## src/rtl/spi_slave_duplex.sv

```systemverilog
// Full-duplex SPI mode-0 slave, MSB first, fully oversampled in the clk domain.
// Receives words into dout and returns host-loaded words on miso.
module spi_slave_duplex #(
    parameter int WIDTH = 32
) (
    input  logic             clk,
    input  logic             rst,
    input  logic             sclk,
    input  logic             cs,
    input  logic             mosi,
    output logic             miso,
    output logic             miso_oe,
    input  logic [WIDTH-1:0] tx_data,
    input  logic             tx_load,
    output logic             tx_empty,
    output logic             tx_underrun,
    output logic [WIDTH-1:0] dout,
    output logic             dout_valid,
    output logic             frame_err
);

    localparam int CNT_W = $clog2(WIDTH);
    localparam logic [CNT_W-1:0] LAST_BIT = CNT_W'(WIDTH - 1);

    typedef enum logic {IDLE, SHIFT} state_t;

    state_t           r_state;
    state_t           w_state_next;
    logic [2:0]       r_sclk_sync;
    logic [2:0]       r_cs_sync;
    logic [2:0]       r_mosi_sync;
    logic [CNT_W-1:0] r_bit_cnt;
    logic [WIDTH-1:0] r_rx_shift;
    logic [WIDTH-1:0] r_tx_shift;
    logic [WIDTH-1:0] r_tx_buf;
    logic             r_pending;
    logic             r_skip_fall;

    logic w_sclk_rise, w_sclk_fall, w_cs_rise, w_cs_fall, w_mosi_s;
    logic w_start, w_end, w_rise, w_fall, w_word_done, w_reload;

    // Bit 1 of each chain is the synchronized level, bit 2 its one-cycle delay.
    assign w_sclk_rise = r_sclk_sync[1] & ~r_sclk_sync[2];
    assign w_sclk_fall = ~r_sclk_sync[1] & r_sclk_sync[2];
    assign w_cs_rise   = r_cs_sync[1] & ~r_cs_sync[2];
    assign w_cs_fall   = ~r_cs_sync[1] & r_cs_sync[2];
    assign w_mosi_s    = r_mosi_sync[1];

    always_ff @(posedge clk or posedge rst) begin
        if (rst) begin
            r_state <= IDLE;
        end else begin
            r_state <= w_state_next;
        end
    end

    // A cs rise takes priority over any sclk edge seen in the same cycle.
    always_comb begin
        w_state_next = r_state;
        w_start      = 1'b0;
        w_end        = 1'b0;
        w_rise       = 1'b0;
        w_fall       = 1'b0;
        case (r_state)
            IDLE: begin
                if (w_cs_fall) begin
                    w_state_next = SHIFT;
                    w_start      = 1'b1;
                end
            end
            SHIFT: begin
                if (w_cs_rise) begin
                    w_state_next = IDLE;
                    w_end        = 1'b1;
                end else if (w_sclk_rise) begin
                    w_rise = 1'b1;
                end else if (w_sclk_fall) begin
                    w_fall = 1'b1;
                end
            end
            default: w_state_next = IDLE;
        endcase
    end

    assign w_word_done = w_rise && (r_bit_cnt == LAST_BIT);
    assign w_reload    = w_start | w_word_done;

    always_ff @(posedge clk or posedge rst) begin
        if (rst) begin
            r_sclk_sync <= '0;
            r_cs_sync   <= '0;
            r_mosi_sync <= '0;
            r_bit_cnt   <= '0;
            r_rx_shift  <= '0;
            r_tx_shift  <= '0;
            r_tx_buf    <= '0;
            r_pending   <= 1'b0;
            r_skip_fall <= 1'b0;
            dout        <= '0;
            dout_valid  <= 1'b0;
            frame_err   <= 1'b0;
            tx_underrun <= 1'b0;
        end else begin
            r_sclk_sync <= {r_sclk_sync[1:0], sclk};
            r_cs_sync   <= {r_cs_sync[1:0], cs};
            r_mosi_sync <= {r_mosi_sync[1:0], mosi};
            dout_valid  <= 1'b0;
            frame_err   <= 1'b0;
            tx_underrun <= 1'b0;

            if (tx_load) begin
                r_tx_buf <= tx_data;
            end
            // A load coinciding with a reload bypasses straight into the shifter.
            if (w_reload) begin
                r_pending <= 1'b0;
                if (tx_load) begin
                    r_tx_shift <= tx_data;
                end else if (r_pending) begin
                    r_tx_shift <= r_tx_buf;
                end else begin
                    r_tx_shift  <= '0;
                    tx_underrun <= 1'b1;
                end
            end else if (tx_load) begin
                r_pending <= 1'b1;
            end

            if (w_start) begin
                r_bit_cnt   <= '0;
                r_skip_fall <= 1'b0;
            end

            if (w_end) begin
                frame_err <= (r_bit_cnt != '0);
                r_bit_cnt <= '0;
            end

            if (w_rise) begin
                r_rx_shift <= {r_rx_shift[WIDTH-2:0], w_mosi_s};
                if (w_word_done) begin
                    dout        <= {r_rx_shift[WIDTH-2:0], w_mosi_s};
                    dout_valid  <= 1'b1;
                    r_bit_cnt   <= '0;
                    r_skip_fall <= 1'b1;
                end else begin
                    r_bit_cnt <= r_bit_cnt + 1'b1;
                end
            end

            // The fall right after a word-boundary reload keeps the new MSB on miso.
            if (w_fall) begin
                if (r_skip_fall) begin
                    r_skip_fall <= 1'b0;
                end else begin
                    r_tx_shift <= r_tx_shift << 1;
                end
            end
        end
    end

    assign miso_oe  = (r_state == SHIFT);
    assign miso     = miso_oe & r_tx_shift[WIDTH-1];
    assign tx_empty = ~r_pending;

endmodule

```

## config.mk

```make
export PLATFORM = asap7
export DESIGN_NAME = spi_slave_duplex
export DESIGN_NICKNAME = d
export VERILOG_FILES = /design/src/rtl/spi_slave_duplex.sv
export SDC_FILE = /design/constraint.sdc
export NUM_CORES = 1
export LEC_CHECK = 0
export BUFFER_PORTS_ARGS = -buffer_cell BUFx4_ASAP7_75t_R
export CORE_MARGIN = 1
export CORE_UTILIZATION = 54
export CORNER = BC
export DETAILED_ROUTE_END_ITERATION = 10
export GPL_ROUTABILITY_DRIVEN = 0
export PLACE_DENSITY = 0.78
export SYNTH_ARGS = -nofsm -noshare
export SYNTH_HDL_FRONTEND = slang
export SYNTH_SLANG_ARGS = --single-unit
```

## constraint.sdc

```tcl
# times in ps, capacitances in fF
create_clock -name clk -period 331 [get_ports clk]
set_input_delay 66.2 -clock clk [delete_from_list [all_inputs] [get_ports clk]]
set_output_delay 66.2 -clock clk [all_outputs]
set_load 1 [all_outputs]
```

==> flow_results.xml, run 1 <==
<?xml version="1.0" encoding="UTF-8"?>
<metrics>
  <group name="timing">
    <metric name="fin_worst_skew" unit="ps">4.20</metric>
    <metric name="timing.setup.tns" unit="ps">0</metric>
    <metric name="final_max_slew_viol_count" unit="">0</metric>
    <metric name="max_freq" unit="GHz">3.86</metric>
    <metric name="final_clock_period_utilization_by_the_worst_path" unit="%">78.3</metric>
    <metric name="tightestPinTransition" unit="ps">161</metric>
    <metric name="setup_viol_count_final" unit="">0</metric>
    <metric name="final.min_clock_period" unit="ps">259</metric>
    <metric name="number_of_hold_violations_in_the_final_report" unit="">0</metric>
    <metric name="worst_hold_slack_after_final_layout" unit="ps">8.37</metric>
    <metric name="rsz0062_at_grt" unit="">no</metric>
    <metric name="slew_headroom" unit="%">49.8</metric>
  </group>
  <group name="final_layout">
    <metric name="multiInputGateArea" unit="um2">35.1</metric>
    <metric name="num-nets-final" unit="">870</metric>
    <metric name="layout-drive-gt1-share" unit="%">30.4</metric>
    <metric name="antennaDiodeCount" unit="">0</metric>
    <metric name="area_occupied_by_registers" unit="um2">55.3</metric>
    <metric name="fin_util" unit="%">66.0</metric>
    <metric name="nFillCells" unit="">856</metric>
    <metric name="area_added_between_synthesis_and_finish" unit="%">19.2</metric>
  </group>
  <group name="global_route">
    <metric name="largest_net_degree_at_the_start_of_global_routing" unit="">65</metric>
    <metric name="globalRouteOverflowTotal" unit="">0</metric>
    <metric name="grt_pass1_wl" unit="um">2750</metric>
    <metric name="number_of_global_route_vias_before_repair" unit="">5803</metric>
    <metric name="track_usage" unit="%">8.58</metric>
  </group>
  <group name="synthesis">
    <metric name="ys_warn_count" unit="">1</metric>
    <metric name="postSynth.asyncResetShare" unit="%">100</metric>
    <metric name="synth_most_common_cell" unit="">DFFASRHQNx1_ASAP7_75t_R</metric>
    <metric name="dominantRegCellSynth" unit="">DFFASRHQNx1_ASAP7_75t_R</metric>
    <metric name="netlist_instances" unit="">628</metric>
    <metric name="ys_seq_area_share" unit="%">56.2</metric>
    <metric name="netlist_cell_types" unit="">27</metric>
    <metric name="share_of_the_synthesized_area_in_the_top_cell_type" unit="%">56.2</metric>
    <metric name="syn-mean-instance-area" unit="um2">0.157</metric>
    <metric name="yosys-top-cells-area" unit="">DFFASRHQNx1_ASAP7_75t_R 56%, OA21x2_ASAP7_75t_R 6.8%, NAND2x1_ASAP7_75t_R 6.0%, OA211x2_ASAP7_75t_R 3.9%, AOI21x1_ASAP7_75t_R 3.8%</metric>
    <metric name="ys_top_cells_by_count" unit="">146 x DFFASRHQNx1_ASAP7_75t_R, 78 x INVx1_ASAP7_75t_R, 68 x NAND2x1_ASAP7_75t_R</metric>
    <metric name="synth.ff_latch_count" unit="">146</metric>
    <metric name="syn-cell-area" unit="um2">98.4</metric>
    <metric name="synth_top_cell_by_area" unit="">DFFASRHQNx1_ASAP7_75t_R</metric>
  </group>
  <group name="worst_setup_path">
    <metric name="cp_data_arrival_time" unit="ps">304</metric>
    <metric name="r2r.worst_path.cells" unit="">5</metric>
    <metric name="cp_max_delay_cell" unit="">NAND2x1_ASAP7_75t_R</metric>
    <metric name="sort_of_element_at_the_start_of_the_critical_path" unit="">flop</metric>
    <metric name="critical_path.endpoint_type" unit="">flop</metric>
    <metric name="regToRegStartpoint" unit="">r_sclk_sync[1]</metric>
    <metric name="worstSetupPathType" unit="">flop to flop</metric>
    <metric name="worstSetupStartpoint" unit="">r_sclk_sync[1]</metric>
    <metric name="cp.required" unit="ps">376</metric>
    <metric name="longest_individual_stage_delay_on_the_worst_path" unit="ps">57</metric>
    <metric name="crit-reg2reg-capture" unit="">r_rx_shift[7]</metric>
    <metric name="rrSetupSlack" unit="ps">72</metric>
    <metric name="crit_path_max_fo" unit="">34</metric>
    <metric name="critPathCapture" unit="">r_rx_shift[7]</metric>
    <metric name="path_cells" unit="">INVx1 -&gt; AND2x2 -&gt; NAND2x1 -&gt; BUFx3 -&gt; AOI21x1</metric>
  </group>
  <group name="placed_design">
    <metric name="hpwlAfterDp" unit="um">1100</metric>
    <metric name="port-buffer-count" unit="">75</metric>
  </group>
  <group name="routing">
    <metric name="drc_errors" unit="">0</metric>
    <metric name="vias_per_cell" unit="">6.67</metric>
    <metric name="ant_nets" unit="">0</metric>
    <metric name="m4_wirelength" unit="um">139</metric>
    <metric name="detail_route.wirelength.m2" unit="um">593</metric>
    <metric name="topRoutingLayerUsed" unit="">M5</metric>
    <metric name="dr.first_iter.drc_count" unit="">162</metric>
    <metric name="vias" unit="">6281</metric>
    <metric name="first_pass_iters" unit="">3</metric>
    <metric name="totalWireLength" unit="um">1620</metric>
    <metric name="post_drt_wl_per_cell" unit="um">1.73</metric>
    <metric name="wl_m3" unit="um">841</metric>
  </group>
  <group name="die">
    <metric name="placeableCoreArea" unit="um2">178</metric>
    <metric name="die-area" unit="um2">240</metric>
    <metric name="rows" unit="">49</metric>
    <metric name="die_height" unit="um">15.5</metric>
    <metric name="io-pin-count" unit="">76</metric>
    <metric name="initial_utilization" unit="%">55.3</metric>
    <metric name="die_x" unit="um">15.5</metric>
  </group>
  <group name="clocking">
    <metric name="cts_setup_buffers" unit="">0</metric>
    <metric name="max-clock-path-buffers" unit="">2</metric>
    <metric name="cts_num_sinks" unit="">146</metric>
    <metric name="cts.clk_slew.worst_paths" unit="ps">12</metric>
    <metric name="clk-insertion-delay-late" unit="ps">62</metric>
    <metric name="cts_buffers" unit="">17</metric>
    <metric name="postCtsResizedCells" unit="">0</metric>
    <metric name="cts_tree" unit="">built</metric>
    <metric name="htreeDepth" unit="">4</metric>
    <metric name="cts_hold_repair.buffers" unit="">0</metric>
    <metric name="cts-root-buf" unit="">BUFx4_ASAP7_75t_R</metric>
  </group>
  <group name="power">
    <metric name="total_power" unit="mW">1.74</metric>
    <metric name="power_density" unit="nW/um2">14800</metric>
    <metric name="vdd.ir_drop.worst" unit="mV">5.55</metric>
    <metric name="power.leakage" unit="nW">61.1</metric>
  </group>
  <group name="hold_path">
    <metric name="hold_path_class" unit="">input port to flop</metric>
  </group>
  <group name="flow_run">
    <metric name="cap_violations" unit="">0</metric>
  </group>
  <group name="outcome">
    <metric name="run_status" unit="">finished clean</metric>
  </group>
</metrics>
-- critical path, delay by kind of cell, from the launching register on --
kind | cells | cell delay, ps
buffers and inverters | 2 | 66
AOI/OAI and AO/OA | 1 | 15
DFF | 1 | 38
and+or+nand+nor | 2 | 108
-- through the flow --
stage,setup WS [ps],area (um2),cells
after floorplan,119,105,773
after global placement,87.9,112,911
after detailed placement,84.1,112,911
after CTS,81.9,117,941
after global routing,65.9,117,941
final,71.8,117,941
-- layout by cell type, fill, tap and decap left out, drive strengths merged --
cell type,instances
AND2,3
AND3,35
AND4,33
AND5,1
AO21,3
AO32,1
AOI21,32
BUF,109
DFFASRHQN,146
INV,87
MAJ,1
NAND2,68
NOR2,34
OA21,66
OA211,33
OAI21,4
OR2,2
OR3,35
OR4,4
TIEHI,146
-- worst min path at each step --
stage | startpoint | endpoint | slack, ps | depth (start not counted)
final | mosi | r_mosi_sync[0] | 8 | 1
after floorplan | r_cs_sync[0] | r_cs_sync[1] | 31 | 1
after CTS | mosi | r_mosi_sync[0] | 7 | 1
after global routing | cs | r_cs_sync[0] | 4 | 1
after global placement | r_mosi_sync[0] | r_mosi_sync[1] | 32 | 1
after detailed placement | r_mosi_sync[0] | r_mosi_sync[1] | 31 | 1
-- kinds of logic (layout without fill, tap and decap cells) --
family	count (synthesis)	in the layout	share of synthesized area, %
fa+ha+maj	1	1	0.133
buf+inv	126	196	8.03
other cells	1	146	0.0445
flops	146	146	56.2
simple gates	215	215	20.1
compound gates	139	139	15.4
-- power breakdown --
group          internal (mW)  switching (mW)
Sequential             0.687           0.113
Clock                  0.391           0.259
Combinational          0.153           0.134
Total                   1.23           0.506
-- flip-flops by register name, summed over array words and instances (netlist names) --
signal,flops
dout,32
r_tx_buf,32
r_tx_shift,32
r_rx_shift,31
r_bit_cnt,5
r_cs_sync,3
r_sclk_sync,3
r_mosi_sync,2
dout_valid,1
frame_err,1
miso_oe,1
r_pending,1
r_skip_fall,1
tx_underrun,1
-- layout make-up --
cell class                 instances  share of cell area (%)
sequential                       146                    47.2
multi-input combinational        355                    29.9
timing repair buffer              86                    7.59
tie                              146                    5.44
clock buffer                      23                    3.86
inverter                          80                    3.07
tap                               98                    2.44
clock inverter                     7                   0.485
-- layer usage --
metal | track usage (%) | up-vias
M1 | - | 2350
M2 | 19.4 | 3483
M3 | 17.4 | 391
M4 | 2.91 | 57
M5 | 2.50 | 0
M6 | 0 | 0
M7 | 0 | -
Note: power is estimated with default switching activity, not from simulation.
==> run 2, diff against run 1 <==
Settings changed: ABC_AREA from default to 1, CORE_UTILIZATION 54 to 56.
Clock period 331 ps to 260 ps, I/O delays scaled along.
==> run 2 against run 1 <==
Net effect:
- total power increased by 20%
- global-route usage about the same
- fmax increased by 3.5%
- wire length decreased by 1.0%
- largest cell class unchanged
- count of clock-buffer cells in the layout increased by 4
- clock power increased by 40%
- sequential cell count unchanged
- highest routed layer unchanged
- register-to-register slack got worse by 62 ps
- area after synthesis increased by 3.7%
- non-clock buffer count increased by 8
- sequential share of layout area decreased by 2.2 points
==> flow_results.xml, run 2 <==
<?xml version="1.0" encoding="UTF-8"?>
<metrics>
  <group name="outcome">
    <metric name="run_status" unit="">finished clean</metric>
  </group>
  <group name="die">
    <metric name="rows" unit="">49</metric>
    <metric name="io-pin-count" unit="">76</metric>
    <metric name="die_x" unit="um">15.5</metric>
    <metric name="die_height" unit="um">15.5</metric>
    <metric name="die-area" unit="um2">240</metric>
    <metric name="placeableCoreArea" unit="um2">178</metric>
    <metric name="initial_utilization" unit="%">57.4</metric>
  </group>
  <group name="final_layout">
    <metric name="fin_util" unit="%">69.2</metric>
    <metric name="largest_registers" unit="">dout: 32 flops, r_tx_buf: 32 flops, r_tx_shift: 32 flops</metric>
    <metric name="most-common-layout-cells" unit="">146 x DFFASRHQNx1_ASAP7_75t_R, 146 x TIEHIx1_ASAP7_75t_R, 119 x NOR2x1_ASAP7_75t_R</metric>
    <metric name="num-nets-final" unit="">932</metric>
    <metric name="antennaDiodeCount" unit="">0</metric>
    <metric name="layout-drive-gt1-share" unit="%">19.0</metric>
    <metric name="area_added_between_synthesis_and_finish" unit="%">20.7</metric>
    <metric name="nFillCells" unit="">887</metric>
  </group>
  <group name="worst_setup_path">
    <metric name="crit_path_max_fo" unit="">63</metric>
    <metric name="cp.required" unit="ps">306</metric>
    <metric name="critical_path.endpoint_type" unit="">flop</metric>
    <metric name="rrSetupSlack" unit="ps">9</metric>
    <metric name="cp_data_arrival_time" unit="ps">296</metric>
    <metric name="crit-reg2reg-capture" unit="">r_tx_shift[16]</metric>
    <metric name="worstSetupPathType" unit="">flop to flop</metric>
    <metric name="regToRegStartpoint" unit="">r_cs_sync[1]</metric>
    <metric name="worstSetupStartpoint" unit="">r_cs_sync[1]</metric>
    <metric name="r2r.worst_path.cells" unit="">8</metric>
    <metric name="critPathCapture" unit="">r_tx_shift[16]</metric>
    <metric name="sort_of_element_at_the_start_of_the_critical_path" unit="">flop</metric>
  </group>
  <group name="routing">
    <metric name="ant_nets" unit="">0</metric>
    <metric name="vias" unit="">6191</metric>
    <metric name="drc_errors" unit="">0</metric>
    <metric name="m4_wirelength" unit="um">116</metric>
    <metric name="vias_per_cell" unit="">6.17</metric>
    <metric name="detail_route.wirelength.m2" unit="um">588</metric>
    <metric name="dr.first_iter.drc_count" unit="">193</metric>
    <metric name="first_pass_iters" unit="">4</metric>
    <metric name="wl_m3" unit="um">856</metric>
    <metric name="totalWireLength" unit="um">1610</metric>
    <metric name="post_drt_wl_per_cell" unit="um">1.60</metric>
  </group>
  <group name="synthesis">
    <metric name="ys_top_cells_by_count" unit="">146 x DFFASRHQNx1_ASAP7_75t_R, 119 x NOR2x1_ASAP7_75t_R, 98 x AO21x1_ASAP7_75t_R</metric>
    <metric name="syn-mean-instance-area" unit="um2">0.152</metric>
    <metric name="netlist_cell_types" unit="">26</metric>
    <metric name="syn-cell-area" unit="um2">102</metric>
    <metric name="netlist_instances" unit="">673</metric>
    <metric name="ys_seq_area_share" unit="%">54.2</metric>
    <metric name="synth_most_common_cell" unit="">DFFASRHQNx1_ASAP7_75t_R</metric>
    <metric name="yosys-top-cells-area" unit="">DFFASRHQNx1_ASAP7_75t_R 54%, NOR2x1_ASAP7_75t_R 10%, AO21x1_ASAP7_75t_R 8.4%, NAND3x1_ASAP7_75t_R 5.0%, INVx1_ASAP7_75t_R 4.0%</metric>
    <metric name="ys_warn_count" unit="">1</metric>
    <metric name="share_of_the_synthesized_area_in_the_top_cell_type" unit="%">54.2</metric>
    <metric name="synth.ff_latch_count" unit="">146</metric>
    <metric name="dominantRegCellSynth" unit="">DFFASRHQNx1_ASAP7_75t_R</metric>
    <metric name="postSynth.asyncResetShare" unit="%">100</metric>
    <metric name="synth_top_cell_by_area" unit="">DFFASRHQNx1_ASAP7_75t_R</metric>
  </group>
  <group name="global_route">
    <metric name="number_of_global_route_vias_before_repair" unit="">6141</metric>
    <metric name="globalRouteOverflowTotal" unit="">0</metric>
    <metric name="track_usage" unit="%">8.61</metric>
    <metric name="grt_pass1_wl" unit="um">2780</metric>
    <metric name="largest_net_degree_at_the_start_of_global_routing" unit="">64</metric>
  </group>
  <group name="timing">
    <metric name="slew_headroom" unit="%">49.9</metric>
    <metric name="max_freq" unit="GHz">3.99</metric>
    <metric name="final.min_clock_period" unit="ps">251</metric>
    <metric name="tightestPinTransition" unit="ps">160</metric>
    <metric name="setup_viol_count_final" unit="">0</metric>
    <metric name="number_of_hold_violations_in_the_final_report" unit="">0</metric>
    <metric name="rsz0062_at_grt" unit="">no</metric>
    <metric name="final_clock_period_utilization_by_the_worst_path" unit="%">96.4</metric>
    <metric name="fin_worst_skew" unit="ps">3.92</metric>
    <metric name="timing.setup.tns" unit="ps">0</metric>
    <metric name="final_max_slew_viol_count" unit="">0</metric>
  </group>
  <group name="clocking">
    <metric name="cts.clk_slew.worst_paths" unit="ps">11</metric>
    <metric name="cts-root-buf" unit="">BUFx4_ASAP7_75t_R</metric>
    <metric name="postCtsResizedCells" unit="">0</metric>
    <metric name="cts_num_sinks" unit="">146</metric>
    <metric name="cts_hold_repair.buffers" unit="">3</metric>
    <metric name="cts_setup_buffers" unit="">0</metric>
    <metric name="cts_buffers" unit="">17</metric>
    <metric name="cts_tree" unit="">built</metric>
    <metric name="clk-insertion-delay-late" unit="ps">62</metric>
    <metric name="max-clock-path-buffers" unit="">2</metric>
    <metric name="htreeDepth" unit="">4</metric>
  </group>
  <group name="hold_path">
    <metric name="hold_path_class" unit="">input port to flop</metric>
  </group>
  <group name="power">
    <metric name="power.leakage" unit="nW">58.9</metric>
    <metric name="vdd.ir_drop.worst" unit="mV">6.27</metric>
    <metric name="power_density" unit="nW/um2">16900</metric>
  </group>
  <group name="placed_design">
    <metric name="port-buffer-count" unit="">75</metric>
    <metric name="hpwlAfterDp" unit="um">1140</metric>
  </group>
  <group name="flow_run">
    <metric name="cap_violations" unit="">0</metric>
  </group>
</metrics>
## run 2: logic make-up after synthesis
family / after synthesis / synth area share [%]
AO/OA/AOI/OAI: 156 / 15.0
XOR/XNOR: 1 / 0.157
flip-flops: 146 / 54.2
other: 1 / 0.0429
buffers and inverters: 135 / 7.67
AND/OR/NAND/NOR: 234 / 22.8
## run 2: metrics by stage
step                      hold slack (ps)  power, mW  worst slack [ps]  cell area, um2  std cells
after floorplan                      30.8       1.13              69.3             108        818
after global placement               30.9       1.17              36.3             117        970
after detailed placement             31.3       1.18              32.5             117        970
after CTS                            5.74       2.09              29.4             123       1004
after global routing                 2.41       2.14              13.0             123       1004
final                                7.04       2.08              9.42             123       1004
## run 2: how the worst min path moves through the flow
stage	start	end	slack, ps	cells after the start
2_1_floorplan	r_cs_sync[0]	r_cs_sync[1]	31	1
3_3_place_gp	r_mosi_sync[0]	r_mosi_sync[1]	31	1
3_5_place_dp	r_mosi_sync[0]	r_mosi_sync[1]	31	1
4_1_cts	mosi	r_mosi_sync[0]	6	2
5_1_grt	mosi	r_mosi_sync[0]	2	2
6_report	mosi	r_mosi_sync[0]	7	2
## run 2: metal layers
metal,global-route usage (%),share of wire (%),vias to the layer above
M7,0,0,-
M6,0,0,0
M5,2.38,2.9,0
M4,2.81,7.2,57
M3,18.5,53,281
M2,18.3,37,3465
M1,-,-,2388
## run 2: worst max-delay path, stage by stage (launching register included)
cell and delay (ps):
DFFASRHQNx1_ASAP7_75t_R 54, INVx3_ASAP7_75t_R 10, AOI21x1_ASAP7_75t_R 15, BUFx3_ASAP7_75t_R 31
NAND3x2_ASAP7_75t_R 9, BUFx6f_ASAP7_75t_R 26, NOR2x1_ASAP7_75t_R 23, AOI21x1_ASAP7_75t_R 11
NAND2x1_ASAP7_75t_R 10
## run 2: final cells by class
cell class	count	area, um2	area share [%]
Tie cell	146	6.39	5.19
Inverter	98	4.40	3.58
Clock inverter	4	0.365	0.296
Sequential cell	146	55.3	44.9
Timing Repair Buffer	94	9.62	7.81
Multi-Input combinational cell	391	38.8	31.5
Tap cell	98	2.86	2.32
Clock buffer	27	5.37	4.36
## run 2: where the power goes
part | total [mW] | leakage, nW | internal, mW | switching, mW
combinational | 0.371 | 37.8 | 0.154 | 0.217
clock | 0.908 | 5.35 | 0.582 | 0.326
sequential | 0.799 | 15.7 | 0.719 | 0.0799
==> run 3, diff against run 2 <==
Settings changed: MAX_ROUTING_LAYER from default to M5.
==> run 3 against run 2 <==
Net effect:
- hold slack worse by 1.4 ps
- die area stayed put
- clock power is 8.5% lower
- sequential share of layout area is 0.17 points higher
- largest power group unchanged
- setup slack better by 8.8 ps
- cell area is 0.38% lower
- highest routed layer unchanged
- global-route usage is 2.5 points higher
==> flow_results.xml, run 3 (synthesized netlist as in run 2, its figures left out) <==
<?xml version="1.0" encoding="UTF-8"?>
<metrics>
  <group name="timing">
    <metric name="tightestPinTransition" unit="ps">139</metric>
    <metric name="slew_headroom" unit="%">56.5</metric>
    <metric name="timing.setup.tns" unit="ps">0</metric>
    <metric name="number_of_hold_violations_in_the_final_report" unit="">0</metric>
    <metric name="fin_worst_skew" unit="ps">4.16</metric>
    <metric name="max_freq" unit="GHz">4.14</metric>
    <metric name="rsz0062_at_grt" unit="">no</metric>
    <metric name="worst_hold_slack_after_final_layout" unit="ps">5.65</metric>
    <metric name="setup_viol_count_final" unit="">0</metric>
    <metric name="final.min_clock_period" unit="ps">242</metric>
    <metric name="final_max_slew_viol_count" unit="">0</metric>
    <metric name="final_clock_period_utilization_by_the_worst_path" unit="%">93.0</metric>
  </group>
  <group name="routing">
    <metric name="dr.first_iter.drc_count" unit="">122</metric>
    <metric name="detail_route.wirelength.m2" unit="um">602</metric>
    <metric name="wl_m3" unit="um">838</metric>
    <metric name="vias" unit="">6105</metric>
    <metric name="vias_per_cell" unit="">6.07</metric>
    <metric name="m4_wirelength" unit="um">101</metric>
    <metric name="ant_nets" unit="">0</metric>
    <metric name="post_drt_wl_per_cell" unit="um">1.59</metric>
    <metric name="totalWireLength" unit="um">1600</metric>
    <metric name="drc_errors" unit="">0</metric>
    <metric name="first_pass_iters" unit="">2</metric>
  </group>
  <group name="power">
    <metric name="power_density" unit="nW/um2">16300</metric>
    <metric name="vdd.ir_drop.worst" unit="mV">5.65</metric>
    <metric name="sequentialPowerShare" unit="%">39.9</metric>
    <metric name="power_switching_share" unit="%">32.0</metric>
    <metric name="power.leakage" unit="nW">58.4</metric>
    <metric name="logic_pwr_share" unit="%">18.5</metric>
    <metric name="p_int" unit="mW">1.36</metric>
    <metric name="switching_power" unit="uW">639</metric>
    <metric name="clock_power_share" unit="%">41.6</metric>
  </group>
  <group name="final_layout">
    <metric name="multiInputGateArea" unit="um2">38.8</metric>
    <metric name="nFillCells" unit="">907</metric>
    <metric name="finalNonFillerCells" unit="">1006</metric>
    <metric name="finish.instance_area" unit="um2">123</metric>
    <metric name="antennaDiodeCount" unit="">0</metric>
    <metric name="num-nets-final" unit="">933</metric>
    <metric name="area_occupied_by_registers" unit="um2">55.3</metric>
    <metric name="layout-drive-gt1-share" unit="%">19.2</metric>
    <metric name="largest_registers" unit="">dout: 32 flops, r_tx_buf: 32 flops, r_tx_shift: 32 flops</metric>
    <metric name="most-common-layout-cells" unit="">146 x DFFASRHQNx1_ASAP7_75t_R, 146 x TIEHIx1_ASAP7_75t_R, 119 x NOR2x1_ASAP7_75t_R</metric>
    <metric name="area_added_between_synthesis_and_finish" unit="%">20.2</metric>
  </group>
  <group name="worst_setup_path">
    <metric name="sort_of_element_at_the_start_of_the_critical_path" unit="">flop</metric>
    <metric name="cp_data_arrival_time" unit="ps">297</metric>
    <metric name="longest_individual_stage_delay_on_the_worst_path" unit="ps">55</metric>
    <metric name="worst-path-buf-inv" unit="">3</metric>
    <metric name="worstSetupPathType" unit="">flop to flop</metric>
    <metric name="worst_path_dominant_cell_family" unit="">buffers and inverters</metric>
    <metric name="critical_path.endpoint_type" unit="">flop</metric>
    <metric name="cp_max_delay_cell" unit="">DFFASRHQNx1_ASAP7_75t_R</metric>
    <metric name="cp.required" unit="ps">315</metric>
    <metric name="crit_path_max_fo" unit="">48</metric>
    <metric name="path_cells" unit="">INVx3 -&gt; AOI21x1 -&gt; NAND2x2 -&gt; BUFx3 -&gt; NAND2x1 -&gt; INVx1 -&gt; OA21x2</metric>
  </group>
  <group name="flow_run">
    <metric name="cap_violations" unit="">0</metric>
  </group>
  <group name="global_route">
    <metric name="largest_net_degree_at_the_start_of_global_routing" unit="">50</metric>
    <metric name="grt_pass1_wl" unit="um">2760</metric>
    <metric name="track_usage" unit="%">11.1</metric>
    <metric name="globalRouteOverflowTotal" unit="">0</metric>
    <metric name="number_of_global_route_vias_before_repair" unit="">6043</metric>
  </group>
  <group name="outcome">
    <metric name="run_status" unit="">finished clean</metric>
  </group>
  <group name="clocking">
    <metric name="cts_num_sinks" unit="">146</metric>
    <metric name="cts_tree" unit="">built</metric>
    <metric name="cts-root-buf" unit="">BUFx4_ASAP7_75t_R</metric>
    <metric name="max-clock-path-buffers" unit="">2</metric>
    <metric name="clk-insertion-delay-late" unit="ps">62</metric>
    <metric name="cts.clk_slew.worst_paths" unit="ps">12</metric>
    <metric name="cts_buffers" unit="">17</metric>
    <metric name="htreeDepth" unit="">4</metric>
  </group>
  <group name="die">
    <metric name="io-pin-count" unit="">76</metric>
    <metric name="rows" unit="">49</metric>
    <metric name="die_height" unit="um">15.5</metric>
    <metric name="die-area" unit="um2">240</metric>
    <metric name="die_x" unit="um">15.5</metric>
    <metric name="initial_utilization" unit="%">57.4</metric>
    <metric name="placeableCoreArea" unit="um2">178</metric>
  </group>
  <group name="placed_design">
    <metric name="instance_area_at_placement" unit="um2">117</metric>
    <metric name="port-buffer-count" unit="">75</metric>
    <metric name="hpwlAfterDp" unit="um">1140</metric>
    <metric name="placedCellCount" unit="">971</metric>
  </group>
  <group name="hold_path">
    <metric name="hold_path_class" unit="">input port to flop</metric>
  </group>
</metrics>
## run 3: routing by layer
metal | GRT usage, % | vias up | part of all wire (%)
M1 | - | 2390 | -
M2 | 19.5 | 3390 | 38
M3 | 17.4 | 269 | 52
M4 | 2.14 | 56 | 6.3
M5 | 2.83 | 0 | 3.4
M6 | - | 0 | 0
M7 | - | - | 0
## run 3: layout make-up
| class | count | share of cell area, % |
|---|---|---|
| Inverter | 98 | 3.59 |
| Sequential cell | 146 | 45.1 |
| Clock inverter | 11 | 0.713 |
| Multi-Input combinational cell | 391 | 31.6 |
| Timing Repair Buffer | 95 | 7.91 |
| Clock buffer | 21 | 3.51 |
| Tap cell | 98 | 2.33 |
| Tie cell | 146 | 5.20 |
## run 3: repair_timing
item                                   CTS  global route
hold buffers                             3             0
setup buffers                            0             0
setup endpoints to repair                0             0
resized for setup                        0             0
endpoints found under the hold margin    3             0
## run 3: final timing paths
check	from	end	slack, ps	cells after the start
min	sclk	r_sclk_sync[0]	6	2
max reg2reg	r_cs_sync[1]	r_bit_cnt[0]	18	7
min reg2reg	r_mosi_sync[0]	r_mosi_sync[1]	29	1
max	r_cs_sync[1]	r_bit_cnt[0]	18	7
max in group asynchronous	rst	r_tx_buf[7]	177	3
min in group asynchronous	rst	dout[26]	9	2
## run 3: power groups by stage
stage	Clock, mW	Sequential, mW	Combinational, mW
final	0.831	0.798	0.370
after CTS	0.841	0.799	0.371
after detailed placement	0	0.811	0.368
after floorplan	0	0.803	0.322
after global placement	0	0.809	0.362
after global routing	0.867	0.804	0.390
## run 3: through the flow
| step | worst slack (ps) | total power, mW | util [%] |
|---|---|---|---|
| 6_report | 18.3 | 2.00 | 69.0 |
| 2_1_floorplan | 69.3 | 1.13 | - |
| 3_3_place_gp | 42.4 | 1.17 | 65.9 |
| 4_1_cts | 32.8 | 2.01 | 69.0 |
| 5_1_grt | 16.8 | 2.06 | 69.0 |
| 3_5_place_dp | 35.2 | 1.18 | 65.9 |
